[src/rtl/adc_frame_sequencer_if.sv]
// ADC front-end request/ack handshake plus the RAW register-file write port.
// The sequencer drives through 'master'; the front-end/register side uses 'slave'.
interface adc_frame_sequencer_if #(
  parameter int unsigned ADC_BITS = 24
);
  logic                adc_req;
  logic [2:0]          adc_ch;
  logic                adc_ack;
  logic [ADC_BITS-1:0] adc_data;
  logic                raw_we;
  logic [2:0]          raw_idx;
  logic [31:0]         raw_data;

  modport master (
    output adc_req, adc_ch, raw_we, raw_idx, raw_data,
    input  adc_ack, adc_data
  );

  modport slave (
    input  adc_req, adc_ch, raw_we, raw_idx, raw_data,
    output adc_ack, adc_data
  );
endinterface

[src/rtl/adc_frame_sequencer.sv]
// Captures one frame of 1..8 ADC channels into the RAW slots, on software or periodic
// triggers, with per-channel timeout, dropped-trigger detection and a frame counter.
module adc_frame_sequencer #(
  parameter int unsigned ADC_BITS       = 24,
  parameter int unsigned TIMEOUT_CYCLES = 1024,
  parameter int unsigned PERIOD_W       = 16
) (
  input  logic                wb_clk_i,
  input  logic                wb_rst_ni,
  input  logic                enable_i,
  input  logic                start_i,
  input  logic                snapshot_i,
  input  logic [3:0]          num_ch_i,
  input  logic [PERIOD_W-1:0] period_i,
  input  logic                clr_err_i,
  adc_frame_sequencer_if.master bus,
  output logic                busy_o,
  output logic                frame_done_o,
  output logic [31:0]         frame_cnt_o,
  output logic                err_timeout_o,
  output logic                err_overrun_o
);

  localparam int unsigned   TmoW     = $clog2(TIMEOUT_CYCLES);
  localparam logic [TmoW-1:0] TmoLast = TmoW'(TIMEOUT_CYCLES - 1);
  localparam logic [31:0]   Sentinel = 32'h8000_0000;

  typedef enum logic [1:0] {StIdle, StReq, StWrite, StDone} state_e;

  state_e              state_q, state_d;
  logic [2:0]          ch_q, ch_d;
  logic [3:0]          n_q, n_d;
  logic [TmoW-1:0]     tmo_q, tmo_d;
  logic [31:0]         sample_q, sample_d;
  logic [PERIOD_W-1:0] per_q, per_d;
  logic [31:0]         frame_cnt_q, frame_cnt_d;
  logic                err_tmo_q, err_tmo_d;
  logic                err_ovr_q, err_ovr_d;

  logic                   per_run, per_tick, trigger, set_tmo, set_ovr;
  logic [3:0]             n_clamp;
  logic signed [ADC_BITS-1:0] adc_sample;

  assign adc_sample = bus.adc_data;
  assign n_clamp    = (num_ch_i > 4'd8) ? 4'd8 : num_ch_i;

  // Free-running interval timer; its tick is just another trigger source.
  assign per_run  = enable_i && (period_i != '0);
  assign per_tick = per_run && (per_q == period_i - PERIOD_W'(1));
  assign trigger  = enable_i && (start_i || snapshot_i || per_tick);
  assign set_ovr  = trigger && (state_q != StIdle);

  always_comb begin
    per_d = '0;
    if (per_run && !per_tick) begin
      per_d = per_q + PERIOD_W'(1);
    end
  end

  always_comb begin
    state_d  = state_q;
    ch_d     = ch_q;
    n_d      = n_q;
    tmo_d    = tmo_q;
    sample_d = sample_q;
    set_tmo  = 1'b0;

    unique case (state_q)
      StIdle: begin
        if (trigger) begin
          n_d     = n_clamp;
          ch_d    = '0;
          tmo_d   = '0;
          state_d = (n_clamp == 4'd0) ? StDone : StReq;
        end
      end
      StReq: begin
        // Losing enable abandons the frame quietly: no sentinel, no error.
        if (!enable_i) begin
          state_d = StIdle;
        end else if (bus.adc_ack) begin
          sample_d = 32'(adc_sample);
          state_d  = StWrite;
        end else if (tmo_q == TmoLast) begin
          sample_d = Sentinel;
          set_tmo  = 1'b1;
          state_d  = StWrite;
        end else begin
          tmo_d = tmo_q + TmoW'(1);
        end
      end
      StWrite: begin
        if (!enable_i) begin
          state_d = StIdle;
        end else if ({1'b0, ch_q} == (n_q - 4'd1)) begin
          state_d = StDone;
        end else begin
          ch_d    = ch_q + 3'd1;
          tmo_d   = '0;
          state_d = StReq;
        end
      end
      StDone: begin
        state_d = StIdle;
      end
      default: begin
        state_d = StIdle;
      end
    endcase
  end

  always_comb begin
    frame_cnt_d = frame_cnt_q;
    if (state_q == StDone) begin
      frame_cnt_d = frame_cnt_q + 32'd1;
    end
  end

  // A new error event in the same cycle as a clear keeps the flag set.
  always_comb begin
    err_tmo_d = err_tmo_q;
    err_ovr_d = err_ovr_q;
    if (clr_err_i) begin
      err_tmo_d = 1'b0;
      err_ovr_d = 1'b0;
    end
    if (set_tmo) begin
      err_tmo_d = 1'b1;
    end
    if (set_ovr) begin
      err_ovr_d = 1'b1;
    end
  end

  always_ff @(posedge wb_clk_i) begin
    if (!wb_rst_ni) begin
      state_q     <= StIdle;
      ch_q        <= '0;
      n_q         <= '0;
      tmo_q       <= '0;
      sample_q    <= '0;
      per_q       <= '0;
      frame_cnt_q <= '0;
      err_tmo_q   <= 1'b0;
      err_ovr_q   <= 1'b0;
    end else begin
      state_q     <= state_d;
      ch_q        <= ch_d;
      n_q         <= n_d;
      tmo_q       <= tmo_d;
      sample_q    <= sample_d;
      per_q       <= per_d;
      frame_cnt_q <= frame_cnt_d;
      err_tmo_q   <= err_tmo_d;
      err_ovr_q   <= err_ovr_d;
    end
  end

  assign bus.adc_req  = (state_q == StReq);
  assign bus.adc_ch   = (state_q == StReq) ? ch_q : 3'd0;
  assign bus.raw_we   = (state_q == StWrite);
  assign bus.raw_idx  = (state_q == StWrite) ? ch_q : 3'd0;
  assign bus.raw_data = (state_q == StWrite) ? sample_q : 32'd0;

  assign busy_o        = (state_q == StReq) || (state_q == StWrite);
  assign frame_done_o  = (state_q == StDone);
  assign frame_cnt_o   = frame_cnt_q;
  assign err_timeout_o = err_tmo_q;
  assign err_overrun_o = err_ovr_q;

endmodule
[src/flat_wrapper.sv]
// flat-port wrapper written by rule: the top's interface ports become plain ports
module adc_frame_sequencer_flat 
#(
  parameter int unsigned ADC_BITS       = 24,
  parameter int unsigned TIMEOUT_CYCLES = 1024,
  parameter int unsigned PERIOD_W       = 16
)
  (wb_clk_i, wb_rst_ni, enable_i, start_i, snapshot_i, num_ch_i, period_i, clr_err_i, busy_o, frame_done_o, frame_cnt_o, err_timeout_o, err_overrun_o, bus_adc_req, bus_adc_ch, bus_raw_we, bus_raw_idx, bus_raw_data, bus_adc_ack, bus_adc_data);
  adc_frame_sequencer_if #(.ADC_BITS(ADC_BITS)) bus_i ();
  input  logic wb_clk_i;
  input  logic wb_rst_ni;
  input  logic enable_i;
  input  logic start_i;
  input  logic snapshot_i;
  input  logic [3:0] num_ch_i;
  input  logic [PERIOD_W-1:0] period_i;
  input  logic clr_err_i;
  output logic busy_o;
  output logic frame_done_o;
  output logic [31:0] frame_cnt_o;
  output logic err_timeout_o;
  output logic err_overrun_o;
  output wire logic [$bits(bus_i.adc_req)-1:0] bus_adc_req;
  output wire logic [$bits(bus_i.adc_ch)-1:0] bus_adc_ch;
  output wire logic [$bits(bus_i.raw_we)-1:0] bus_raw_we;
  output wire logic [$bits(bus_i.raw_idx)-1:0] bus_raw_idx;
  output wire logic [$bits(bus_i.raw_data)-1:0] bus_raw_data;
  input wire logic [$bits(bus_i.adc_ack)-1:0] bus_adc_ack;
  input wire logic [$bits(bus_i.adc_data)-1:0] bus_adc_data;
  assign bus_adc_req = bus_i.adc_req;
  assign bus_adc_ch = bus_i.adc_ch;
  assign bus_raw_we = bus_i.raw_we;
  assign bus_raw_idx = bus_i.raw_idx;
  assign bus_raw_data = bus_i.raw_data;
  assign bus_i.adc_ack = bus_adc_ack;
  assign bus_i.adc_data = bus_adc_data;
  adc_frame_sequencer #(.ADC_BITS(ADC_BITS), .TIMEOUT_CYCLES(TIMEOUT_CYCLES), .PERIOD_W(PERIOD_W)) u_core (.wb_clk_i(wb_clk_i), .wb_rst_ni(wb_rst_ni), .enable_i(enable_i), .start_i(start_i), .snapshot_i(snapshot_i), .num_ch_i(num_ch_i), .period_i(period_i), .clr_err_i(clr_err_i), .bus(bus_i), .busy_o(busy_o), .frame_done_o(frame_done_o), .frame_cnt_o(frame_cnt_o), .err_timeout_o(err_timeout_o), .err_overrun_o(err_overrun_o));
endmodule
[config.mk]
export PLATFORM = asap7
export DESIGN_NAME = adc_frame_sequencer_flat
export DESIGN_NICKNAME = d
export VERILOG_FILES = /design/src/rtl/adc_frame_sequencer_if.sv /design/src/rtl/adc_frame_sequencer.sv /design/src/flat_wrapper.sv
export SDC_FILE = /design/constraint.sdc
export NUM_CORES = 1
export LEC_CHECK = 0
export BUFFER_PORTS_ARGS = -buffer_cell BUFx2_ASAP7_75t_R
export CAP_MARGIN = 20
export CORE_AREA = 2 2 14.5 14.7
export CORNER = BC
export DETAILED_ROUTE_END_ITERATION = 7
export DIE_AREA = 0 0 16.5 16.7
export MAX_ROUTING_LAYER = M5
export PLACE_DENSITY = 0.76
export RECOVER_POWER = 25
export SYNTH_ARGS = -nofsm -noshare
export SYNTH_HDL_FRONTEND = slang
export SYNTH_SLANG_ARGS = --single-unit
[constraint.sdc]
# times in ps, capacitances in fF
create_clock -name wb_clk_i -period 310 [get_ports wb_clk_i]
set_clock_uncertainty 10 [all_clocks]
set_input_delay 15.5 -clock wb_clk_i [delete_from_list [all_inputs] [get_ports wb_clk_i]]
set_output_delay 15.5 -clock wb_clk_i [all_outputs]
set_load 1 [all_outputs]
Yosys cells after proc, flatten, opt, wreduce, memory -nomap -nowiden:

Cells that the tools add are included.

* logic and storage cells: 85
* bits of input ports: 51
* output and inout bits: 76
* flip-flop bits (word level): 101

* multiplexer cells: 32
* order comparisons: 1
* add/subtract/negate cells: 6
* reductions and logical operators: 24
* eq/ne operators: 13

Operators with widths (count)
* 32-bit 2-to-1 mux: 3
* 10-bit 2-to-1 mux: 6
* 32-bit by 1-bit adder with 32-bit output, second input constant: 1
* 10-bit one-hot mux with 3 select lines: 1
* 16-bit by 1-bit adder with 16-bit output, second input constant: 1
* 16-bit == test: 1
* 16-bit nonzero test: 1
* 16-bit by 1-bit subtractor with 16-bit output, second input constant: 1
* 3-bit 2-to-1 mux: 5
* 2-bit 2-to-1 mux: 7
* 10-bit by 1-bit adder with 10-bit output, second input constant: 1
* 10-bit == test, second input constant: 1
* 2-bit inequality test, second input constant: 5
* 2-bit nonzero test: 5
* 2-bit one-hot mux with 4 select lines: 1
* 1-bit 2-to-1 mux: 7
* 7-bit AND reduction: 1
* 3-bit one-hot mux with 2 select lines: 1
* 2-bit AND reduction: 3
* 1-bit logical AND: 5
* 2-bit == test, second input constant: 2
* 3-bit by 4-bit == test with 1-bit output: 1
* 4-bit > comparator, second input constant: 1
* 4-bit logical NOT: 1
* 12 further kinds: 14

Logic depth before layout (Yosys ltp):

Gate-level depths: netlist of the first run.

* word-level depth: 7
* depth in mapped cells: 10
* depth with buffers taken out: 8

Worst setup path before layout of the first run:

OpenSTA, ideal clock, no wires.

* path kind: reg2reg
* from: register u_core.state_q[0]
* to: register u_core.frame_cnt_q[31], in the netlist u_core.frame_cnt_o[31]
* data required time: 285.1 ps
* setup slack: -10.0 ps
* cell stages (with the launch flop): 10
* arrival: 295.1 ps
* clock period less this slack: 320.0 ps
* buffers on the path: 1
* path through: DFFHQNx1 -> BUFx6f -> OR5x1 -> OR4x2 -> OR5x1 -> OR3x2 -> OR3x1 -> OR3x1 -> XNOR2x1 -> AND2x4

* cells in the longest elaborated chain, start to end: 1

RTL lines
* start, declared: line adc_frame_sequencer.sv:30 `state_e state_q, state_d;`
* start signal, assigned: line adc_frame_sequencer.sv:137 `state_q <= StIdle;`
* start signal, assigned: line adc_frame_sequencer.sv:147 `state_q <= state_d;`
* 2-bit == test: line adc_frame_sequencer.sv:114 `if (state_q == StDone) begin`
* end signal, assigned: line adc_frame_sequencer.sv:153 `frame_cnt_q <= frame_cnt_d;`
* end, declared: line adc_frame_sequencer.sv:36 `logic [31:0] frame_cnt_q, frame_cnt_d;`

No other way between the ends.
A chain may end at the register's enable or synchronous reset.

Final worst setup path of the first run:

* from: register u_core.per_q[8]
* to: register u_core.n_q[0]

* cells in the longest elaborated chain, start to end: 5

RTL lines
* start, declared: line adc_frame_sequencer.sv:35 `logic [PERIOD_W-1:0] per_q, per_d;`
* start signal, assigned: line adc_frame_sequencer.sv:152 `per_q <= per_d;`
* 16-bit == test: line adc_frame_sequencer.sv:49 `assign per_tick = per_run && (per_q == period_i - PERIOD_W'(1));`
* 1-bit logical AND: line adc_frame_sequencer.sv:49
* 1-bit logical OR: line adc_frame_sequencer.sv:50 `assign trigger = enable_i && (start_i || snapshot_i || per_tick);`
* 1-bit logical AND: line adc_frame_sequencer.sv:50
* 2-bit AND reduction (no source line)
* end signal, assigned: line adc_frame_sequencer.sv:149 `n_q <= n_d;`
* end, declared: line adc_frame_sequencer.sv:32 `logic [3:0] n_q, n_d;`

No other way between the ends.

==> impl_metrics.env, run 1 <==
export IMPL_status="completed"
export IMPL_synth_xor_area_frac=0.0788
export IMPL_dieArea_um2=276
export IMPL_grt_pass1_wl_mm=2.78
export IMPL_placementRows=46
export IMPL_synth_most_common_cell="DFFHQNx1"
export IMPL_hold_viol=0
export IMPL_pwr_share_seq=0.515
export IMPL_synthDominantCellAreaShare=0.362
export IMPL_synth_common_cells="DFFHQNx1, INVx1, AND3x1"
export IMPL_cts_tree="built"
export IMPL_combPwrFrac=0.135
export IMPL_routedWlPerCell_um=1.94
export IMPL_hold_depth=5
export IMPL_r2r_cells=9
export IMPL_htreeDepth=3
export IMPL_whs_ps=3.11
export IMPL_yosys_area_share_simple=0.330
export IMPL_die_w_um=16.5
export IMPL_ys_warn_count=1
export IMPL_max_cap_viol_count=0
export IMPL_min_path_type="primary input to flop"
export IMPL_synthCells=612
export IMPL_initial_core_util=0.491
export IMPL_clkSinkCount=94
export IMPL_worstPathMaxFanout=9
export IMPL_firstDrtPassIters=4
export IMPL_vias=6111
export IMPL_layout_drive_gt1_share=0.452
export IMPL_rsz0062_at_grt="false"
export IMPL_mappedNetlistArea_um2=75.7
export IMPL_ys_top_cells_by_area="DFFHQNx1, AND3x1, XNOR2x2"
export IMPL_final_max_slew_violation_count=0
export IMPL_required_ps=342
export IMPL_clk_pin_slew_ps=22
export IMPL_area_growth_pct=23.9
export IMPL_synth_comb_area_leader="simple AND/OR/NAND/NOR gates"
export IMPL_routabilityCongestion=0.610
export IMPL_finalCritPeriodShare=0.957
export IMPL_p_total_uw=900
export IMPL_drc=0
export IMPL_power_leakage_uw=0.0606
export IMPL_tightest_slew_ps=118
export IMPL_cp_arrival_ps=328
export IMPL_antenna_cells=0
export IMPL_cts_buffers=9
export IMPL_die_height_um=16.7
export IMPL_cp_start_kind="flop"
export IMPL_critPathKind="flop to flop"
export IMPL_async_flop_share=0
export IMPL_grt_usage=0.0996
export IMPL_cts_root_buf="BUFx4"
export IMPL_p_sw_frac=0.258
export IMPL_min_period_ps=297
export IMPL_fillers=796
export IMPL_setup_viol=0
export IMPL_grt_max_degree=79
export IMPL_clk_latency_ps=50
export IMPL_end_kind="flop"
export IMPL_p_int_uw=668
export IMPL_ir_worst_vdd_mv=2.71
export IMPL_detail_route_antenna_nets=0
export IMPL_grt_pass1_vias=5975
export IMPL_hpwl_mm=1.33
export IMPL_avgSynthCellArea_um2=0.124
export IMPL_synth_fa_ha_area_frac=0
export IMPL_slew_headroom=0.631
export IMPL_design_area_um2=93.8
export IMPL_final_nets=853
export IMPL_grt_overflow_total=0
export IMPL_yosysSeqAreaShare=0.362
export IMPL_drt_wl_total_mm=1.74
export IMPL_ios=127
export IMPL_ys_types=37
export IMPL_synth_compound_area_frac=0.139
export IMPL_yosysTopAreaCell="DFFHQNx1"
export IMPL_via_per_inst=6.80
export IMPL_p_clk_frac=0.350
export IMPL_core_area_um2=154
export IMPL_dr_first_iter_drc_count=141
export IMPL_synth_seq_cells=94
export IMPL_finalSetupTns_ps=0
export IMPL_clockBufferDepth=2
export IMPL_placed_area_um2=86.6
export IMPL_fmax_mhz=3370
export IMPL_synth_fp_nets=663
export IMPL_ys_flop_type="DFFHQNx1"
export IMPL_switchingPower_uw=232
export IMPL_port_buffers=126
export IMPL_power_density_nw_per_um2=9600
==> metrics by stage <==
step,util,std cells,worst slack [ps]
floorplan,-,612,-2.40
global placement,0.561,814,11.0
detailed placement,0.561,814,7.36
CTS,0.608,899,15.9
global route,0.608,899,6.20
finish,0.608,899,13.4
==> per-layer routing <==
layer / track usage / vias to the layer above / part of all wire / wire length, µm
M1: - / 2465 / - / -
M2: 0.153 / 3218 / 0.35 / 613
M3: 0.167 / 345 / 0.51 / 896
M4: 0.0225 / 83 / 0.089 / 156
M5: 0.0267 / 0 / 0.045 / 78
M6: - / 0 / 0 / 0
M7: - / - / 0 / 0
==> worst paths after layout <==
path                                                          start                                   to  slack [ps]
worst min register to register  u_core.frame_cnt_o[22]$_SDFFE_PN0P_  u_core.frame_cnt_o[22]$_SDFFE_PN0P_          34
worst min-delay path                                     snapshot_i    u_core.err_overrun_o$_SDFFE_PN0P_           3
worst max register to register           u_core.per_q[8]$_SDFF_PN0_           u_core.n_q[0]$_SDFFE_PN0P_          13
worst max-delay path                     u_core.per_q[8]$_SDFF_PN0_           u_core.n_q[0]$_SDFFE_PN0P_          13
==> cell families after synthesis <==
family / Yosys count
compound gates: 85
xor+xnor: 37
simple gates: 269
flops: 94
buf+inv: 127
==> cells in the final DEF, fill, tap and decap left out, types with 13 or more instances in the layout <==
cell | netlist | final
NAND2x1 | 27 | 27
DFFHQNx1 | 94 | 94
BUFx2 | 34 | 199
OR3x1 | 30 | 30
INVx1 | 90 | 90
OAI21x1 | 14 | 14
XNOR2x2 | 29 | 29
AND2x2 | 43 | 43
OR4x1 | 18 | 18
AND3x1 | 72 | 72
OA21x2 | 13 | 13
OR2x2 | 24 | 24
OR5x1 | 13 | 13
NOR2x1 | 23 | 23
BUFx3 | 1 | 16
AO32x1 | 32 | 32
==> worst max-delay path, cell delays in order, from the launching register on <==
cell and delay, ps:
DFFHQNx1 51, XNOR2x2 32, OA21x2 14, OR4x1 27, OR5x1 32, OR4x1 37, AOI21x1 34, AND3x1 22
BUFx2 13, OA21x2 14
==> sequential cells by signal (all words and copies together) (netlist names), 2 cells and up <==
signal              flops
u_core.sample_q        25
u_core.state_q          2
u_core.per_q           16
u_core.n_q              4
u_core.frame_cnt_o     32
u_core.ch_q             3
u_core.tmo_q           10
==> timing repair <==
item | in CTS | in global routing
hold endpoints to repair | 35 | 0
gates resized for setup | 0 | 0
hold buffers | 69 | 0
setup buffers | 0 | 0
==> power by group through the flow <==
stage	registers [µW]	clock network, µW	logic [µW]
3_3_place_gp	483	0	101
2_1_floorplan	482	0	78.7
4_1_cts	464	316	121
3_5_place_dp	483	0	102
6_report	464	315	122
5_1_grt	464	329	127
==> area by class of cell <==
class,count,area (µm²),share of cell area
multi-input cells,391,41.5,0.442
flip-flops and latches,94,27.4,0.292
repair buffers,216,16.1,0.171
inverters,90,3.94,0.0420
well taps,92,2.68,0.0286
clock buffers,12,1.62,0.0173
clock inverters,4,0.612,0.00653
Power figures use the tool's default switching activity.
==> inputs of run 2 (changes only) <==
Settings changed: CORE_AREA 2 2 14.5 14.7 to 2 2 13.8 14, DIE_AREA 0 0 16.5 16.7 to 0 0 15.8 16, PLACE_DENSITY 0.76 to 0.81.
Clock period 310 ps to 275 ps, I/O delays scaled along.
==> impl_metrics.env, run 2 (synthesis results as in run 1) <==
export IMPL_hold_depth=5
export IMPL_clkSinkCount=94
export IMPL_ir_worst_vdd_mv=3.88
export IMPL_layout_setup_ws_ps=5.56
export IMPL_end_kind="flop"
export IMPL_power_density_nw_per_um2=9910
export IMPL_p_int_uw=721
export IMPL_cts_buffers=9
export IMPL_finalCritPeriodShare=0.980
export IMPL_grt_max_degree=79
export IMPL_cts_root_buf="BUFx4"
export IMPL_routabilityCongestion=0.583
export IMPL_critPathKind="flop to flop"
export IMPL_worstPathMaxFanout=3
export IMPL_r2r_slack_ps=6
export IMPL_fmax_mhz=3710
export IMPL_layout_drive_gt1_share=0.487
export IMPL_placementRows=43
export IMPL_setup_viol=0
export IMPL_initial_core_util=0.556
export IMPL_hpwl_mm=1.33
export IMPL_min_from="snapshot_i"
export IMPL_min_period_ps=269
export IMPL_routedWlPerCell_um=1.92
export IMPL_drt_wl_total_mm=1.81
export IMPL_clockBufferDepth=2
export IMPL_gr_usage_m2=0.171
export IMPL_final_nets=905
export IMPL_tightest_slew_ps=118
export IMPL_busiest_layer="M3"
export IMPL_grt_util_m3=0.176
export IMPL_p_sw_frac=0.255
export IMPL_port_buffers=126
export IMPL_largest_reg_flops=32
export IMPL_clk_latency_ps=48
export IMPL_vias=6423
export IMPL_core_area_um2=136
export IMPL_reg2reg_to="u_core.frame_cnt_o[31]$_SDFFE_PN0P_"
export IMPL_grt_pass1_wl_mm=2.84
export IMPL_min_path_type="primary input to flop"
export IMPL_fin_util=0.717
export IMPL_layout_commonest_cell="BUFx2"
export IMPL_grt_usage=0.110
export IMPL_cp_arrival_ps=301
export IMPL_area_growth_pct=29.0
export IMPL_switchingPower_uw=247
export IMPL_via_per_inst=6.80
export IMPL_slew_headroom=0.633
export IMPL_required_ps=306
export IMPL_ios=127
export IMPL_hold_path_end="u_core.err_overrun_o$_SDFFE_PN0P_"
export IMPL_cp_start_kind="flop"
export IMPL_final_max_slew_violation_count=0
export IMPL_regToRegStartpoint="u_core.state_q[1]$_SDFFE_PN0P_"
export IMPL_cts_tree="built"
export IMPL_detail_route_antenna_nets=0
export IMPL_grt_pass1_vias=6158
export IMPL_gr_usage_m4=0.0248
export IMPL_die_w_um=15.8
export IMPL_pre_cts_slack_ps=-17.5
export IMPL_max_cap_viol_count=0
export IMPL_r2r_cells=8
export IMPL_die_height_um=16
export IMPL_dieArea_um2=253
export IMPL_p_clk_frac=0.305
export IMPL_firstDrtPassIters=4
export IMPL_dr_first_iter_drc_count=144
export IMPL_antenna_cells=0
export IMPL_combPwrFrac=0.154
export IMPL_grt_overflow_total=0
export IMPL_clk_pin_slew_ps=20
export IMPL_htreeDepth=3
export IMPL_drc=0
export IMPL_status="completed"
export IMPL_power_leakage_uw=0.0664
export IMPL_pwr_share_seq=0.541
export IMPL_layout_common_cells="BUFx2, DFFHQNx1, INVx1"
export IMPL_hold_viol=0
==> run 2: cell types whose count changed in the layout (fill, tap and decap cells not counted), sizes merged <==
cell / previous run / this run
BUF: 228 / 279
CKINVDC: 1 / 0
OA21: 13 / 14
==> run 2: power groups by stage <==
stage / combinational [µW] / clock [µW] / sequential (µW)
floorplan: 89.0 / 0 / 543
global placement: 124 / 0 / 544
detailed placement: 126 / 0 / 544
CTS: 147 / 297 / 523
global route: 155 / 312 / 523
finish: 149 / 295 / 523
==> run 2: layer usage <==
layer | wire (µm) | share of wire | up-vias
M6 | 0 | 0 | 0
M2 | 638 | 0.35 | 3382
M1 | - | - | 2571
M4 | 156 | 0.086 | 96
M5 | 102 | 0.056 | 0
M3 | 912 | 0.50 | 374
M7 | 0 | 0 | -
==> run 2: critical path, stage by stage (launching register included) <==
cell and delay, ps:
DFFHQNx1 43, OR5x1 33, OR4x2 33, OR5x1 37, OR3x2 27, OR3x1 25, OR3x1 27, XNOR2x1 12
AND2x4 15
==> run 2: how the worst max path moves through the flow <==
stage | endpoint | cells past startpoint | from | slack [ps]
2_1_floorplan | u_core.frame_cnt_o[31]$_SDFFE_PN0P_ | 9 | u_core.state_q[0]$_SDFFE_PN0P_ | -37
3_3_place_gp | u_core.tmo_q[3]$_SDFFE_PN0P_ | 9 | period_i[4] | -11
3_5_place_dp | u_core.tmo_q[3]$_SDFFE_PN0P_ | 9 | period_i[2] | -18
4_1_cts | u_core.tmo_q[3]$_SDFFE_PN0P_ | 8 | u_core.per_q[4]$_SDFF_PN0_ | 0.6
5_1_grt | u_core.tmo_q[1]$_SDFFE_PN0P_ | 8 | u_core.per_q[3]$_SDFF_PN0_ | -0.3
6_report | u_core.frame_cnt_o[31]$_SDFFE_PN0P_ | 8 | u_core.state_q[1]$_SDFFE_PN0P_ | 6
==> run 2: metrics by stage <==
step,TNS [ps],cells,cell area (µm²),power (µW),hold slack [ps]
after global placement,-105,860,91.2,668,25.7
final,0,944,97.6,967,2.03
after detailed placement,-194,860,91.2,670,25.8
after CTS,0,941,97.6,967,0.125
after floorplan,-118,612,75.7,632,10.3
after global routing,-0.350,944,97.6,990,0.385
==> run 2: final cells by class <==
type                    instances  area, µm²
clock buffers                  12       1.34
flip-flops and latches         94       27.4
clock inverters                 3      0.219
multi-input cells             392       41.6
inverters                      90       3.94
well taps                      86       2.51
fillers                       656       38.4
repair buffers                267       20.6
==> run 2: repair_timing <==
item / 4_1_cts / 5_1_grt
hold buffers: 66 / 0
setup buffers: 0 / 2
endpoints found under the setup margin: 0 / 12
endpoints found under the hold margin: 34 / 0
gates resized for setup: 0 / 1
==> inputs of run 3 (changes only) <==
Settings changed: CORE_AREA 2 2 13.8 14 to 2 2 15.4 15.6, DIE_AREA 0 0 15.8 16 to 0 0 17.4 17.6, PLACE_DENSITY 0.81 to 0.66.
==> impl_metrics.env, run 3 (synthesis results as in run 1) <==
export IMPL_status="completed"
export IMPL_initial_core_util=0.429
export IMPL_p_clk_frac=0.303
export IMPL_cts_root_buf="BUFx4"
export IMPL_firstDrtPassIters=4
export IMPL_final_nets=907
export IMPL_tightest_slew_ps=124
export IMPL_p_sw_frac=0.268
export IMPL_combPwrFrac=0.153
export IMPL_design_area_um2=97.9
export IMPL_hpwl_mm=1.40
export IMPL_layout_commonest_cell="BUFx2"
export IMPL_grt_pass1_wl_mm=2.91
export IMPL_min_path_type="primary input to flop"
export IMPL_grt_pass1_vias=6151
export IMPL_drt_wl_total_mm=1.86
export IMPL_drc=0
export IMPL_rsz0062_at_grt="true"
export IMPL_p_int_uw=704
export IMPL_grt_usage=0.0935
export IMPL_end_kind="flop"
export IMPL_port_buffers=126
export IMPL_ir_worst_vdd_mv=3.07
export IMPL_switchingPower_uw=258
export IMPL_grt_overflow_total=0
export IMPL_cts_tree="built"
export IMPL_setup_viol=0
export IMPL_layout_drive_gt1_share=0.488
export IMPL_clockBufferDepth=2
export IMPL_die_w_um=17.4
export IMPL_slew_headroom=0.611
export IMPL_hold_viol=0
export IMPL_min_period_ps=272
export IMPL_cts_buffers=9
export IMPL_detail_route_antenna_nets=0
export IMPL_dr_first_iter_drc_count=132
export IMPL_fin_util=0.555
export IMPL_pwr_share_seq=0.544
export IMPL_finalCritPeriodShare=0.988
export IMPL_htreeDepth=3
export IMPL_placementRows=49
export IMPL_fmax_mhz=3680
export IMPL_routabilityCongestion=0.606
export IMPL_core_area_um2=176
export IMPL_cp_arrival_ps=308
export IMPL_critPathKind="flop to flop"
export IMPL_power_leakage_uw=0.0669
export IMPL_fillers=910
export IMPL_worstPathMaxFanout=7
export IMPL_clk_latency_ps=49
export IMPL_max_cap_viol_count=0
export IMPL_via_per_inst=6.59
export IMPL_power_density_nw_per_um2=9820
export IMPL_routedWlPerCell_um=1.94
export IMPL_cp_start_kind="flop"
export IMPL_grt_max_degree=38
export IMPL_area_growth_pct=29.4
export IMPL_ios=127
export IMPL_layout_common_cells="BUFx2, DFFHQNx1, INVx1"
export IMPL_largest_reg_flops=32
export IMPL_placed_area_um2=91.5
export IMPL_clk_pin_slew_ps=22
export IMPL_final_max_slew_violation_count=0
export IMPL_antenna_cells=0
export IMPL_required_ps=312
export IMPL_vias=6313
export IMPL_die_height_um=17.6
export IMPL_dieArea_um2=306
export IMPL_clkSinkCount=94
## run 3: changes by cell type in the layout (fill, tap and decap cells not counted), sizes merged
cell	change
BUF	+1
INV	+1
## run 3: path summary, 6_finish.rpt
path | start | to | slack, ps | cells past startpoint
hold reg to reg | u_core.sample_q[31]$_SDFFE_PN0P_ | u_core.sample_q[31]$_SDFFE_PN0P_ | 32 | 1
setup reg to reg | u_core.per_q[3]$_SDFF_PN0_ | u_core.n_q[2]$_SDFFE_PN0P_ | 3 | 9
hold / removal | num_ch_i[3] | u_core.n_q[1]$_SDFFE_PN0P_ | 3 | 5
setup / recovery | u_core.per_q[3]$_SDFF_PN0_ | u_core.n_q[2]$_SDFFE_PN0P_ | 3 | 9
## run 3: per-layer routing
layer / up-vias / GRT usage / routed length (µm)
M3: 298 / 0.156 / 946
M4: 76 / 0.0230 / 146
M7: - / - / 0
M5: 0 / 0.0205 / 67
M6: 0 / - / 0
M1: 2576 / - / -
M2: 3363 / 0.147 / 695
## run 3: layout make-up
class | count | area (µm²) | area share
clock buffer | 11 | 1.15 | 0.0118
clock inverter | 4 | 0.379 | 0.00387
inverter | 90 | 3.94 | 0.0402
multi-input combinational | 392 | 41.6 | 0.425
sequential | 94 | 27.4 | 0.280
tap | 98 | 2.86 | 0.0292
timing repair buffer | 269 | 20.6 | 0.210
## run 3: what timing repair did
| action | CTS | global route |
|---|---|---|
| endpoints found under the setup margin | 0 | 16 |
| hold buffers | 65 | 0 |
| hold endpoints to repair | 36 | 0 |
| gates resized for setup | 0 | 1 |
| setup buffers | 0 | 3 |
## run 3: worst max-delay path, cell delays in order, from the launching register on
cell and delay, ps:
DFFHQNx1 45, XNOR2x2 24, XNOR2x2 25, OR4x1 25
OR5x1 26, OR4x2 39, AOI21x1 26, BUFx3 22
NOR2x1 7, OA21x2 18
## run 3: stage by stage
stage | hold slack (ps) | setup TNS, ps | power (µW) | worst slack [ps] | std cells
after global placement | 26.1 | -91.2 | 667 | -10.2 | 874
after floorplan | 10.3 | -118 | 632 | -37.2 | 612
after CTS | 0.608 | 0 | 962 | 0.111 | 954
final | 2.53 | 0 | 962 | 3.29 | 958
after global routing | 0.979 | -9.05 | 985 | -3.11 | 958
after detailed placement | 26.5 | -143 | 669 | -14.6 | 874
## run 3: power groups by stage
stage | logic (µW) | registers, µW | clock network (µW)
floorplan | 89.0 | 543 | 0
global placement | 123 | 544 | 0
detailed placement | 125 | 544 | 0
CTS | 146 | 523 | 293
global route | 153 | 523 | 309
finish | 148 | 523 | 291
